$ cat config.mk
export PLATFORM = asap7
export DESIGN_NAME = shift_sequencer_flat
export DESIGN_NICKNAME = d
export VERILOG_FILES = /design/src/rtl/shift_sequencer_pkg.sv /design/src/rtl/shift_sequencer_if.sv /design/src/rtl/shift_sequencer_shift_step.sv /design/src/rtl/shift_sequencer.sv /design/src/flat_wrapper.sv
export SDC_FILE = /design/constraint.sdc
export NUM_CORES = 1
export LEC_CHECK = 0
export ABC_CLOCK_PERIOD_IN_PS = 220
export BUFFER_PORTS_ARGS = -buffer_cell BUFx4_ASAP7_75t_R
export CAP_MARGIN = 20
export CELL_PAD_IN_SITES_DETAIL_PLACEMENT = 1
export CELL_PAD_IN_SITES_GLOBAL_PLACEMENT = 1
export CORE_MARGIN = 0.5
export CORE_UTILIZATION = 25
export CORNER = BC
export CTS_CLUSTER_SIZE = 30
export DETAILED_ROUTE_END_ITERATION = 12
export PLACE_DENSITY = 0.56
export SLEW_MARGIN = 20
export SYNTH_ARGS = -nofsm -noshare
export SYNTH_HDL_FRONTEND = slang
export SYNTH_SLANG_ARGS = --single-unit
export TNS_END_PERCENT = 20
$ cat constraint.sdc
# times in ps, capacitances in fF
create_clock -name clk -period 220 [get_ports clk]
set_input_delay 44 -clock clk [delete_from_list [all_inputs] [get_ports clk]]
set_output_delay 44 -clock clk [all_outputs]
set_load 1 [all_outputs]
$ cat src/rtl/shift_sequencer_pkg.sv
// Shared op and state encodings for the shift sequencer.
// The core control FSM also uses the op encodings.
package shift_sequencer_pkg;

  typedef enum logic [1:0] {
    OP_SLL  = 2'b00,
    OP_SRL  = 2'b01,
    OP_SRA  = 2'b10,
    OP_RSVD = 2'b11
  } op_e;

  typedef enum logic [1:0] {
    IDLE  = 2'd0,
    SHIFT = 2'd1,
    DONE  = 2'd2
  } state_e;

  localparam int STEP_W = 3;

endpackage

$ cat src/rtl/shift_sequencer_if.sv
// Start/busy/done handshake bundle between core control and shifter.
// master = core control, slave = shift_sequencer.
interface shift_sequencer_if #(
  parameter int WIDTH   = 32,
  parameter int SHAMT_W = 5
);

  logic               start;
  logic [1:0]         op;
  logic [WIDTH-1:0]   data_in;
  logic [SHAMT_W-1:0] shamt;
  logic               busy;
  logic               done;
  logic [WIDTH-1:0]   result;

  modport master (
    output start, op, data_in, shamt,
    input  busy, done, result
  );

  modport slave (
    input  start, op, data_in, shamt,
    output busy, done, result
  );

endinterface

$ cat src/rtl/shift_sequencer_shift_step.sv
// One combinational shift step of 1, 2 or 4 bits for SLL/SRL/SRA.
// shl2 is the fixed left-by-2 block used for the common 2-bit step.
module shl2 #(
  parameter int WIDTH = 32
) (
  input  logic [WIDTH-1:0] value,
  output logic [WIDTH-1:0] shifted
);

  assign shifted = {value[WIDTH-3:0], 2'b00};

endmodule

module shift_step
  import shift_sequencer_pkg::*;
#(
  parameter int WIDTH = 32
) (
  input  logic [WIDTH-1:0]  value,
  input  op_e               op,
  input  logic [STEP_W-1:0] step,
  output logic [WIDTH-1:0]  stepped
);

  logic             fill;
  logic [WIDTH-1:0] left2;

  assign fill = (op == OP_SRA) & value[WIDTH-1];

  shl2 #(.WIDTH(WIDTH)) u_shl2 (
    .value  (value),
    .shifted(left2)
  );

  // Select the stepped value by direction and step size.
  always_comb begin
    stepped = value;
    unique case (op)
      OP_SLL: begin
        unique case (1'b1)
          step[2]: stepped = value << 4;
          step[1]: stepped = left2;
          default: stepped = value << 1;
        endcase
      end
      OP_SRL, OP_SRA: begin
        unique case (1'b1)
          step[2]: stepped = {{4{fill}}, value[WIDTH-1:4]};
          step[1]: stepped = {{2{fill}}, value[WIDTH-1:2]};
          default: stepped = {fill, value[WIDTH-1:1]};
        endcase
      end
      default: stepped = value;
    endcase
  end

endmodule

$ cat src/rtl/shift_sequencer.sv
// Multi-cycle SLL/SRL/SRA controller stepping 2/1 bits per cycle.
// Define SHIFT_SEQ_STEP4_EN to also take 4-bit steps.
module shift_sequencer
  import shift_sequencer_pkg::*;
#(
  parameter int WIDTH   = 32,
  parameter int SHAMT_W = 5
) (
  input  logic            clk,
  input  logic            reset,
  shift_sequencer_if.slave bus
);

  state_e             state;
  state_e             state_n;
  logic [WIDTH-1:0]   result_q;
  logic [SHAMT_W-1:0] rem_q;
  logic [SHAMT_W-1:0] rem_dec;
  op_e                op_q;
  logic [STEP_W-1:0]  step;
  logic [WIDTH-1:0]   stepped;
  logic               accept;
  logic               skip;

  assign accept = (state == IDLE) && bus.start;
  assign skip   = (bus.shamt == '0) ||
                  (op_e'(bus.op) == OP_RSVD);

  // Largest step that does not overshoot the remaining count.
  always_comb begin
    step = STEP_W'(1);
`ifdef SHIFT_SEQ_STEP4_EN
    if (rem_q >= SHAMT_W'(4))
      step = STEP_W'(4);
    else if (rem_q >= SHAMT_W'(2))
      step = STEP_W'(2);
`else
    if (rem_q >= SHAMT_W'(2))
      step = STEP_W'(2);
`endif
  end

  assign rem_dec = rem_q - SHAMT_W'(step);

  shift_step #(.WIDTH(WIDTH)) u_step (
    .value  (result_q),
    .op     (op_q),
    .step   (step),
    .stepped(stepped)
  );

  // State register.
  always_ff @(posedge clk or posedge reset) begin
    if (reset)
      state <= IDLE;
    else
      state <= state_n;
  end

  // Next-state logic.
  always_comb begin
    state_n = state;
    unique case (state)
      IDLE: begin
        if (bus.start)
          state_n = skip ? DONE : SHIFT;
      end
      SHIFT: begin
        if (rem_dec == '0)
          state_n = DONE;
      end
      DONE:    state_n = IDLE;
      default: state_n = IDLE;
    endcase
  end

  // Operand load on accept, then one step per SHIFT cycle.
  always_ff @(posedge clk or posedge reset) begin
    if (reset) begin
      result_q <= '0;
      rem_q    <= '0;
      op_q     <= OP_SLL;
    end else if (accept) begin
      result_q <= bus.data_in;
      rem_q    <= bus.shamt;
      op_q     <= op_e'(bus.op);
    end else if (state == SHIFT) begin
      result_q <= stepped;
      rem_q    <= rem_dec;
    end
  end

  assign bus.busy   = (state != IDLE);
  assign bus.done   = (state == DONE);
  assign bus.result = result_q;

endmodule

$ cat src/flat_wrapper.sv
// flat-port wrapper written by rule: the top's interface ports become plain ports
module shift_sequencer_flat import shift_sequencer_pkg::*;
#(
  parameter int WIDTH   = 32,
  parameter int SHAMT_W = 5
)
  (clk, reset, bus_start, bus_op, bus_data_in, bus_shamt, bus_busy, bus_done, bus_result);
  shift_sequencer_if #(.WIDTH(WIDTH), .SHAMT_W(SHAMT_W)) bus_i ();
  input  logic clk;
  input  logic reset;
  input wire logic [$bits(bus_i.start)-1:0] bus_start;
  input wire logic [$bits(bus_i.op)-1:0] bus_op;
  input wire logic [$bits(bus_i.data_in)-1:0] bus_data_in;
  input wire logic [$bits(bus_i.shamt)-1:0] bus_shamt;
  output wire logic [$bits(bus_i.busy)-1:0] bus_busy;
  output wire logic [$bits(bus_i.done)-1:0] bus_done;
  output wire logic [$bits(bus_i.result)-1:0] bus_result;
  assign bus_i.start = bus_start;
  assign bus_i.op = bus_op;
  assign bus_i.data_in = bus_data_in;
  assign bus_i.shamt = bus_shamt;
  assign bus_busy = bus_i.busy;
  assign bus_done = bus_i.done;
  assign bus_result = bus_i.result;
  shift_sequencer #(.WIDTH(WIDTH), .SHAMT_W(SHAMT_W)) u_core (.clk(clk), .reset(reset), .bus(bus_i));
endmodule
# Yosys cells after proc, flatten, opt, wreduce, memory -nomap -nowiden
# Index checks and enable logic that the tools add are counted.
# word_totals
register_bits	41
in_bits	42
elab_cells	38
output_inout_bits	34
# classes
bitwise_logic	1
eq_ne	7
mux	12
order_cmp	1
reduce_logical	12
addsub	1
# op_table
operator	n
$pmux 32 s2	2
$mux 32	2
$pmux 31 s2	1
$logic_not 5->1	2
$mux 5	2
$mux 2	4
$eq 2x2->1 const B	3
$ge 5x2->1 const B	1
$sub 5x2->5	1
$eq 2x1->1 const B	2
$logic_not 2->1	2
$pmux 2 s2	1
$reduce_and 2->1	2
$reduce_bool 2->1	2
$reduce_bool 3->1	1
$ne 2x1->1 const B	1
$ne 2x2->1 const B	1
$reduce_or 2->1	1
$and 1x1->1	1
$logic_and 1x1->1	1
$logic_or 1x1->1	1

# Logic depth before layout (Yosys ltp)
# Gate-level depths: netlist of the first run.
# depth
depth_word	6
ltp_mapped	8
mapped_depth_nobuf	5

# Hierarchy
# A second synthesis of the first run with hierarchy kept.
# unflattened
hier_cells	530
area_unflattened_um2	65.581
# by_module_without_submodules
mod	instances	area_each_um2	seq_area_each_um2	cells_per_inst
shift_sequencer	1	35.415	15.542	243
shift_step	1	27.789	0.000	254
shl2	1	2.377	0.000	33

# Least setup slack after synthesis of the first run
# Ideal clock, no wire load.
# synth_timing
path_kind	reg-to-reg
startpoint	register u_core.op_q[1]
endpoint	register u_core.result_q[25] (netlist: u_core.bus.result[25])
path_stages_with_launch	7
required_time_ps	205.3
path_slack_ps	26.4
synth_period_minus_slack_ps	193.6
n_path_buf	1
arrival_time_ps	178.9
setup_time_ps	14.7
cell_sequence	DFFASRHQNx1 XOR2x2 AND2x2 BUFx2 OA21x2 AO221x1 OA21x2
# synth_via
elab_chain_len	5
word_cells_on_any_way	9
classes_between	2 x eq/ne; 3 x mux; 4 x reduce/logical
# synth_lines
item	line_no	text
from (decl)	shift_sequencer.sv:19	op_e op_q;
from (signal assigned)	shift_sequencer.sv:86	op_q <= op_e'(bus.op);
$eq 2x2->1 / $eq 2x1->1 (equally long branches)	shift_sequencer_shift_step.sv:38	unique case (op)
$reduce_or 2->1	shift_sequencer_shift_step.sv:38	
$pmux 32 s2	shift_sequencer_shift_step.sv:38	
$mux 32	shift_sequencer.sv:87	end else if (state == SHIFT) begin
$mux 32	shift_sequencer.sv:83	end else if (accept) begin
to (signal assigned)	shift_sequencer.sv:84	result_q <= bus.data_in;
to (signal assigned)	shift_sequencer.sv:88	result_q <= stepped;
to (decl)	shift_sequencer.sv:16	logic [WIDTH-1:0] result_q;
# Several ways; a longest one is shown, not always the timed one. The select of a mux whose other input is x is not followed.
# A chain may end at the register's enable or synchronous reset.

# Worst setup path after layout of the first run
# layout_timing
startpoint	register u_core.rem_q[4]
endpoint	register u_core.result_q[15] (netlist: u_core.bus.result[15])
# layout_via
elab_chain_len	6
word_cells_on_any_way	7
classes_between	1 x order compare; 6 x mux
# layout_lines
item	line_no	text
from (decl)	shift_sequencer.sv:17	logic [SHAMT_W-1:0] rem_q;
from (signal assigned)	shift_sequencer.sv:85	rem_q <= bus.shamt;
from (signal assigned)	shift_sequencer.sv:89	rem_q <= rem_dec;
$ge 5x2->1 (*)	shift_sequencer.sv:38	if (rem_q >= SHAMT_W'(2))
$mux 2 (*)	shift_sequencer.sv:38	
$pmux 31 s2 / $pmux 32 s2 (equally long branches)	shift_sequencer_shift_step.sv:47, shift_sequencer_shift_step.sv:40	
$pmux 32 s2 (*)	shift_sequencer_shift_step.sv:38	
$mux 32 (*)	shift_sequencer.sv:87	
$mux 32 (*)	shift_sequencer.sv:83	
# Mark *: on every way between the ends. The rest lies on a longest branch, timed or not. The select of a mux whose other input is x is not followed.

==> metrics.cfg, run 1 <==
[timing]
finalCriticalPeriod_ps = 206
grt_setup_unrepaired = false
skew_ps = 2.95
worst_pin_slew_ps = 115
hold_violations = 0
drv_slew = 0
tns_ps = 0
post-route-period-util_pct = 93.5
setup_viol = 0
max_slew_margin_pct = 64.1
holdWs_ps = 18.4
fin_ws_ps = 14.2
fmax_mhz = 4860

[power_and_ir_drop]
power.clock.fraction_pct = 6.2
power.density_mw_per_mm2 = 53200
power_leakage_nw = 31.2
comb_power_share_pct = 72.3
power.total_w = 0.00299
swShare_pct = 39.9
ir_worst_vdd_mv = 7.92
switchingPower_w = 0.00119
p_seq_share_pct = 21.5
intPower_w = 0.00180

[route]
wl_m2_um = 500
wl_mm = 1.21
drtAntennaViolNets = 0
avgViaCountPerCell = 6.83
num_vias = 3824
firstDrtPassIters = 4
wl_m4_um = 89
route.m3.wl_um = 589
drc = 0
drtIter0Drc = 105
detail_route.wl_per_cell_um = 2.16

[floorplan]
die_width_um = 14.2
core_area_um2 = 170
dieArea_um2 = 202
rows = 48
die_y_um = 14.2
initial_core_util_pct = 25.6
io_pins = 76

[worst_setup_path]
reg2reg_depth = 6
path_buf_inv = 1
startpoint = u_core.rem_q[4]
r2r-start = u_core.rem_q[4]
slowest_stage = DFFASRHQNx1
slowest_delay_ps = 53
worstPathCellList = AND4x2 -> BUFx3 -> OR2x2 -> AO32x1 -> OR3x1 -> OA21x2
arrival_ps = 236
path_delay_family = simple AND/OR/NAND/NOR gates
r2r_end = u_core.bus.result[15]
path_max_fanout = 14
r2r_setup_slack_ps = 14
crit_required_ps = 251
worstSetupPathType = flip-flop to flip-flop
startpoint_type = flip-flop
endpoint_kind = flip-flop

[min_path]
min_from = bus_op[1]
hold_end = u_core.op_q[1]
min_path_cells = 2
min_path_type = input port to flip-flop

[clocking]
clock_latency_ps = 44
cts_hold_buffers = 0
clk_path_buf_depth = 2
cts-buffers-inserted = 5
cts_tree = done
cts_sinks = 41
root_buffer = BUFx4
post_cts_resized = 0
post-cts-setup-buffer-count = 0
clk_pin_slew_ps = 19
cts-htree-levels = 2

[synthesis]
synthArstFlopShare_pct = 100
synth_area_leaders = DFFASRHQNx1, AO32x1, OA21x2
ys_ff_latch = 41
netlist_area_um2 = 43.5
synth_cell_type_count = 31
synthCells = 345
yosysTopAreaCell = DFFASRHQNx1
yosys_warnings = 1
ys.flop_type = DFFASRHQNx1
yosysSeqAreaShare_pct = 35.7
synth_top_area_share_pct = 35.7
syn_avg_cell_area_um2 = 0.126

[finish]
final_net_count = 505
n_antenna_cell = 0
final_layout_size_suffix_gt1_share_pct = 40.5
area_delta_synth_final_pct = 29.1
nFillCells = 1029

[global_route]
grt_use_total_pct = 7.55
grt_pass1_vias = 3728
grt_max_degree = 42
grt_overflow = 0
grt_pass1_wl_mm = 1.89

[place]
dpl.hpwl_um = 878
io_buffers = 75
finalWeightedCongestion = 0.548
place_ws_ps = 20.9

[run]
cap_violations = 0

[status]
status = finished clean

metrics by stage:
stage | instances | area (um2) | util, %
after global routing | 560 | 56.2 | 33.1
after floorplan | 385 | 45.3 | -
after CTS | 560 | 56.2 | 33.1
final | 560 | 56.2 | 33.1
after global placement | 552 | 55.4 | 32.6
after detailed placement | 552 | 55.4 | 32.6
how the worst max path moves through the flow:
stage,cells past startpoint,to,slack (ps)
floorplan,6,u_core.bus.result[25],26
global placement,6,u_core.bus.result[30],21
detailed placement,6,u_core.bus.result[1],21
CTS,3,bus_busy,15
global route,3,bus_busy,11
finish,6,u_core.bus.result[15],14
cell usage in the layout, fill, tap and decap left out, types with 13 or more instances in the layout:
cell | netlist | final
AND3x1 | 22 | 22
AO21x1 | 13 | 13
AO32x1 | 35 | 35
BUFx3 | 2 | 15
BUFx4 | 0 | 80
DFFASRHQNx1 | 41 | 41
INVx1 | 42 | 42
NAND2x1 | 33 | 33
OA21x2 | 35 | 35
OR2x2 | 27 | 27
OR3x1 | 25 | 25
TIEHIx1 | 1 | 41
cell families (layout without fill, tap and decap cells):
kind of cell / count (synthesis) / in the layout / synth area share (%)
simple gates: 124 / 124 / 25.5
compound gates: 110 / 110 / 28.1
buf+inv: 67 / 146 / 9.88
flops: 41 / 41 / 35.7
xor+xnor: 2 / 2 / 0.737
other cells: 1 / 41 / 0.100
cells in the mapped netlist (3+ instances only):
cell,n
NAND2x1,33
OA211x2,10
AND3x1,22
OR4x1,3
OR3x1,25
AO22x1,3
AOI21x1,4
DFFASRHQNx1,41
OAI21x1,3
OA22x2,3
NOR2x1,5
BUFx2,15
OR2x2,27
AO32x1,35
OA21x2,35
BUFx6f,6
AO21x1,13
INVx1,42
AND2x2,5
routing by layer:
| metal | share of wire (%) | track usage (%) |
|---|---|---|
| M6 | 0 | 0 |
| M3 | 49 | 15.0 |
| M2 | 41 | 17.9 |
| M5 | 2.6 | 1.75 |
| M4 | 7.3 | 1.99 |
| M7 | 0 | 0 |
power groups by stage:
stage | Clock [W] | Combinational [W] | Sequential (W)
floorplan | 0 | 0.00175 | 0.000648
global placement | 0 | 0.00217 | 0.000653
detailed placement | 0 | 0.00217 | 0.000654
CTS | 0.000189 | 0.00217 | 0.000646
global route | 0.000197 | 0.00226 | 0.000656
finish | 0.000185 | 0.00216 | 0.000644
registers in the layout (all words and copies together), names as in the netlist:
| register | count |
|---|---|
| u_core.bus.result | 32 |
| u_core.op_q | 2 |
| u_core.rem_q | 5 |
| u_core.state | 2 |
worst reg2reg max path: stages (launching register included):
cell and delay [ps]:
DFFASRHQNx1 53, AND4x2 40, BUFx3 28, OR2x2 23, AO32x1 20, OR3x1 13, OA21x2 16
layout make-up:
| cell class | count | area, um2 | area share [%] |
|---|---|---|---|
| repair buffers | 95 | 9.70 | 17.3 |
| flip-flops and latches | 41 | 15.5 | 27.7 |
| well taps | 96 | 2.80 | 4.98 |
| clock inverters | 1 | 0.0729 | 0.130 |
| tie cells | 41 | 1.79 | 3.19 |
| inverters | 43 | 1.90 | 3.37 |
| clock buffers | 7 | 0.758 | 1.35 |
| multi-input cells | 236 | 23.6 | 42.1 |
(Power assumes the default switching activity.)
==> run 2, diff against run 1 <==
--- a/config.mk
+++ b/config.mk
@@ -10,7 +10,6 @@
 export CAP_MARGIN = 20
 export CELL_PAD_IN_SITES_DETAIL_PLACEMENT = 1
 export CELL_PAD_IN_SITES_GLOBAL_PLACEMENT = 1
-export CORE_MARGIN = 0.5
 export CORE_UTILIZATION = 25
 export CORNER = BC
 export CTS_CLUSTER_SIZE = 30
==> run 2 against run 1 <==
  * Clock-buffer cell count rose by 1
  * Worst hold slack better by 0.77 ps
  * Routed wire length is 2.5% higher
  * Largest cell class unchanged
  * Cell count down 0.36%
  * Combinational power hardly changed
  * Design area decreased by 0.39%
  * Flip-flop and latch count did not move
  * Critical path depth did not move
  * Setup slack got worse by 2.3 ps
  * Global-route usage shrank 0.94 points
  * Power down 0.73%
  * Highest routed layer unchanged
==> metrics.cfg, run 2 (same netlist as run 1, synthesis figures left out) <==
[status]
status = finished clean

[worst_setup_path]
crit_required_ps = 261
slowest_delay_ps = 64
arrival_ps = 249
critPathCapture = u_core.bus.result[6]
worstSetupPathType = flip-flop to flip-flop
path_max_fanout = 29
startpoint = u_core.state[0]
r2r_end = u_core.bus.result[6]
reg2reg_depth = 6
r2r-start = u_core.state[0]
r2r_setup_slack_ps = 12
worstPathCellList = AND3x1 -> NOR2x1 -> BUFx6f -> OA211x2 -> OR3x1 -> OA21x2
endpoint_kind = flip-flop
slowest_stage = DFFASRHQNx1
startpoint_type = flip-flop

[route]
drtAntennaViolNets = 0
wl_mm = 1.24
avgViaCountPerCell = 6.78
firstDrtPassIters = 4
detail_route.wl_per_cell_um = 2.22
drtIter0Drc = 124
num_vias = 3786
drc = 0

[clocking]
cts-buffers-inserted = 5
cts_hold_buffers = 0
root_buffer = BUFx4
cts_tree = done
cts_sinks = 41
post-cts-setup-buffer-count = 0
post_cts_resized = 0
clk_pin_slew_ps = 19
clk_path_buf_depth = 2
clock_latency_ps = 43
cts-htree-levels = 2

[floorplan]
io_pins = 76
die_width_um = 15.2
dieArea_um2 = 231
die_y_um = 15.2
core_area_um2 = 170
rows = 48
initial_core_util_pct = 25.6

[timing]
worst_pin_slew_ps = 108
finalCriticalPeriod_ps = 208
post-route-period-util_pct = 94.6
hold_violations = 0
max_slew_margin_pct = 66.4
grt_setup_unrepaired = false
setup_viol = 0
fin_ws_ps = 11.9
skew_ps = 2.67
tns_ps = 0
drv_slew = 0
fmax_mhz = 4800

[power_and_ir_drop]
comb_power_share_pct = 72.3
p_seq_share_pct = 22.0
swShare_pct = 39.9
power.clock.fraction_pct = 5.7
switchingPower_w = 0.00119
intPower_w = 0.00179
ir_worst_vdd_mv = 8.94
power.density_mw_per_mm2 = 53100
power_leakage_nw = 31.0

[place]
dpl.hpwl_um = 896
placed_cells = 550
place_ws_ps = 17.5
io_buffers = 75
finalWeightedCongestion = 0.564

[finish]
final_net_count = 503
final_layout_size_suffix_gt1_share_pct = 40.3
n_antenna_cell = 0
post-route-util_pct = 32.9
layout_commonest_cell = BUFx4
area_delta_synth_final_pct = 28.6
largest_reg_flops = 32
layout_common_cells = BUFx4, INVx1, DFFASRHQNx1, TIEHIx1
layout.cells.non_filler = 558

[run]
cap_violations = 0

[min_path]
min_path_type = input port to flip-flop

[global_route]
grt_max_degree = 42
grt_use_total_pct = 6.60
grt_overflow = 0
grt_pass1_vias = 3723
grt_pass1_wl_mm = 1.92

-- run 2: cell types whose count changed in the layout (fill, tap and decap cells not counted) --
cell	before	now
BUFx3	15	12
BUFx2	1	3
BUFx6f	5	6
BUFx8	1	0
INVx3	1	0
-- run 2: cell type report --
cell class              count  area [um2]
fillers                  1000         114
multi-input cells         236        23.6
flip-flops and latches     41        15.5
repair buffers             93        9.58
well taps                  96        2.80
inverters                  43        1.90
tie cells                  41        1.79
clock buffers               8       0.729
-- run 2: critical path, delay by kind of cell (launching register included) --
kind,cells,cell delay [ps]
flops,1,64
buf+inv,1,20
simple gates,3,65
compound gates,2,47
-- run 2: worst min path at each step --
stage                                     start                     to  slack (ps)  depth (start not counted)
after global routing                  bus_op[1]         u_core.op_q[1]          16                          2
after floorplan           u_core.bus.result[29]  u_core.bus.result[29]          41                          1
after global placement    u_core.bus.result[29]  u_core.bus.result[29]          43                          1
final                                 bus_op[1]         u_core.op_q[1]          19                          2
after detailed placement  u_core.bus.result[29]  u_core.bus.result[29]          44                          1
after CTS                             bus_op[1]         u_core.op_q[1]          18                          2
-- run 2: power by group through the flow --
stage	Combinational, W	Clock [W]	Sequential, W
floorplan	0.00175	0	0.000648
global placement	0.00215	0	0.000661
detailed placement	0.00216	0	0.000663
CTS	0.00216	0.000175	0.000654
global route	0.00225	0.000182	0.000665
finish	0.00215	0.000171	0.000653
-- run 2: metrics by stage --
step	power, W	hold slack, ps	area, um2
6_report	0.00297	19.2	56.0
2_1_floorplan	0.00239	41.2	45.3
5_1_grt	0.00310	16.2	56.0
4_1_cts	0.00299	17.7	56.0
3_3_place_gp	0.00281	42.9	55.3
3_5_place_dp	0.00282	43.8	55.3
-- run 2: per-layer routing --
metal  routed length (um)  global-route usage, %  vias to the layer above
M7                      0                      0                        -
M3                    593                   13.1                      168
M1                      -                      -                     1417
M2                    517                   15.0                     2153
M5                     39                   2.06                        0
M4                     91                   1.94                       48
M6                      0                      0                        0
==> run 3, diff against run 2 <==
--- a/config.mk
+++ b/config.mk
@@ -14,9 +14,9 @@
 export CORNER = BC
 export CTS_CLUSTER_SIZE = 30
 export DETAILED_ROUTE_END_ITERATION = 12
-export PLACE_DENSITY = 0.56
+export PLACE_DENSITY_LB_ADDON = 0.05
 export SLEW_MARGIN = 20
 export SYNTH_ARGS = -nofsm -noshare
 export SYNTH_HDL_FRONTEND = slang
 export SYNTH_SLANG_ARGS = --single-unit
-export TNS_END_PERCENT = 20
+export TNS_END_PERCENT = 100
==> run 3 against run 2 <==
  * Sequential power barely moved
  * First-iteration DRC count fell by 37%
  * Utilization rose by 0.20 points
  * Combinational power barely moved
  * Non-clock buffer count rose by 2
  * Clock power rose by 9%
  * Register-to-register slack got worse by 2 ps
  * Flip-flop and latch count did not move
  * Largest power group unchanged
==> metrics.cfg, run 3 (same netlist as run 1, synthesis figures left out) <==
[worst_setup_path]
crit_required_ps = 252
worstPathCellList = AND4x2 -> BUFx3 -> OR2x2 -> AO32x1 -> OR3x1 -> OA21x2
arrival_ps = 242
slowest_stage = DFFASRHQNx1
slowest_delay_ps = 53
startpoint_type = flip-flop
worstSetupPathType = flip-flop to flip-flop
endpoint_kind = flip-flop
path_max_fanout = 24

[floorplan]
initial_core_util_pct = 25.6
die_width_um = 15.2
io_pins = 76
dieArea_um2 = 231
die_y_um = 15.2
rows = 48
core_area_um2 = 170

[status]
status = finished clean

[min_path]
min_path_type = input port to flip-flop

[global_route]
grt_max_degree = 39
grt_overflow = 0
grt_pass1_wl_mm = 1.97
grt_pass1_vias = 3786
grt_use_total_pct = 6.91

[place]
dpl.hpwl_um = 935
finalWeightedCongestion = 0.535
io_buffers = 75

[clocking]
post-cts-setup-buffer-count = 0
cts_hold_buffers = 0
clk_pin_slew_ps = 19
clk_path_buf_depth = 2
cts_tree = done
clock_latency_ps = 45
root_buffer = BUFx4
cts_sinks = 41
post_cts_resized = 0
cts-htree-levels = 2
cts-buffers-inserted = 5

[route]
num_vias = 3756
wl_m4_um = 72
avgViaCountPerCell = 6.71
route.m3.wl_um = 629
wl_m2_um = 529
detail_route.wl_per_cell_um = 2.29
drtIter0Drc = 78
drtAntennaViolNets = 0
drc = 0
wl_mm = 1.28
firstDrtPassIters = 4

[timing]
post-route-period-util_pct = 95.3
fmax_mhz = 4770
hold_violations = 0
finalCriticalPeriod_ps = 210
setup_viol = 0
drv_slew = 0
skew_ps = 2.96
holdWs_ps = 18.1
grt_setup_unrepaired = false
worst_pin_slew_ps = 65.5
tns_ps = 0
max_slew_margin_pct = 79.5

[finish]
layout_common_cells = BUFx4, INVx1, DFFASRHQNx1, TIEHIx1
area_delta_synth_final_pct = 29.4
final_net_count = 505
layout_commonest_cell = BUFx4
final_layout_size_suffix_gt1_share_pct = 40.5
n_antenna_cell = 0
largest_reg_flops = 32
nFillCells = 1028

[power_and_ir_drop]
power.density_mw_per_mm2 = 53400
ir_worst_vdd_mv = 7.04
power_leakage_nw = 31.4

[run]
cap_violations = 0

run 3: cell count changes in the layout (fill, tap and decap cells not counted), sizes merged:
| cell | previous run | this run |
|---|---|---|
| INV | 43 | 44 |
| BUF | 101 | 102 |
run 3: metrics by stage:
step	power, W	instances	cell area [um2]	setup slack [ps]	util (%)
2_1_floorplan	0.00239	385	45.3	26.4	-
4_1_cts	0.00303	560	56.3	11.3	33.1
5_1_grt	0.00315	560	56.3	3.56	33.1
3_3_place_gp	0.00284	552	55.5	18.0	32.6
3_5_place_dp	0.00285	552	55.5	15.4	32.6
6_report	0.00301	560	56.3	10.2	33.1
run 3: path summary, 6_finish.rpt:
check / start / end / slack (ps) / cells after the start
worst max-delay path: u_core.rem_q[4] / u_core.bus.result[8] / 10 / 6
worst min-delay path: bus_op[1] / u_core.op_q[1] / 18 / 2
worst max register to register: u_core.rem_q[4] / u_core.bus.result[8] / 10 / 6
worst min register to register: u_core.bus.result[29] / u_core.bus.result[29] / 43 / 1
max in group asynchronous: reset / u_core.rem_q[2] / 178 / 3
min in group asynchronous: reset / u_core.bus.result[26] / 22 / 3
run 3: routing by layer:
metal,vias to the layer above,track usage [%],part of all wire (%)
M2,2127,15.2,41
M6,0,0,0
M1,1421,-,-
M3,158,13.9,49
M5,0,2.27,4.0
M4,50,2.18,5.6
M7,-,0,0
run 3: layout make-up:
type | count | area [um2] | share of cell area [%]
clock buffer | 7 | 0.758 | 1.35
tie | 41 | 1.79 | 3.18
tap | 96 | 2.80 | 4.97
sequential | 41 | 15.5 | 27.6
multi-input combinational | 236 | 23.6 | 42.0
timing repair buffer | 95 | 9.81 | 17.4
inverter | 43 | 1.90 | 3.37
clock inverter | 1 | 0.0729 | 0.129
run 3: worst max-delay path, delay by kind of cell, from the launching register on:
kind | cells | cell delay [ps]
simple gates | 3 | 70
flops | 1 | 53
buf+inv | 1 | 28
compound gates | 2 | 33
run 3: power breakdown:
group	total [W]	switching (W)	internal [W]
Sequential	0.000656	0.000130	0.000526
Clock	0.000187	0.000104	0.0000832
Combinational	0.00216	0.000968	0.00120
Total	0.00301	0.00120	0.00181
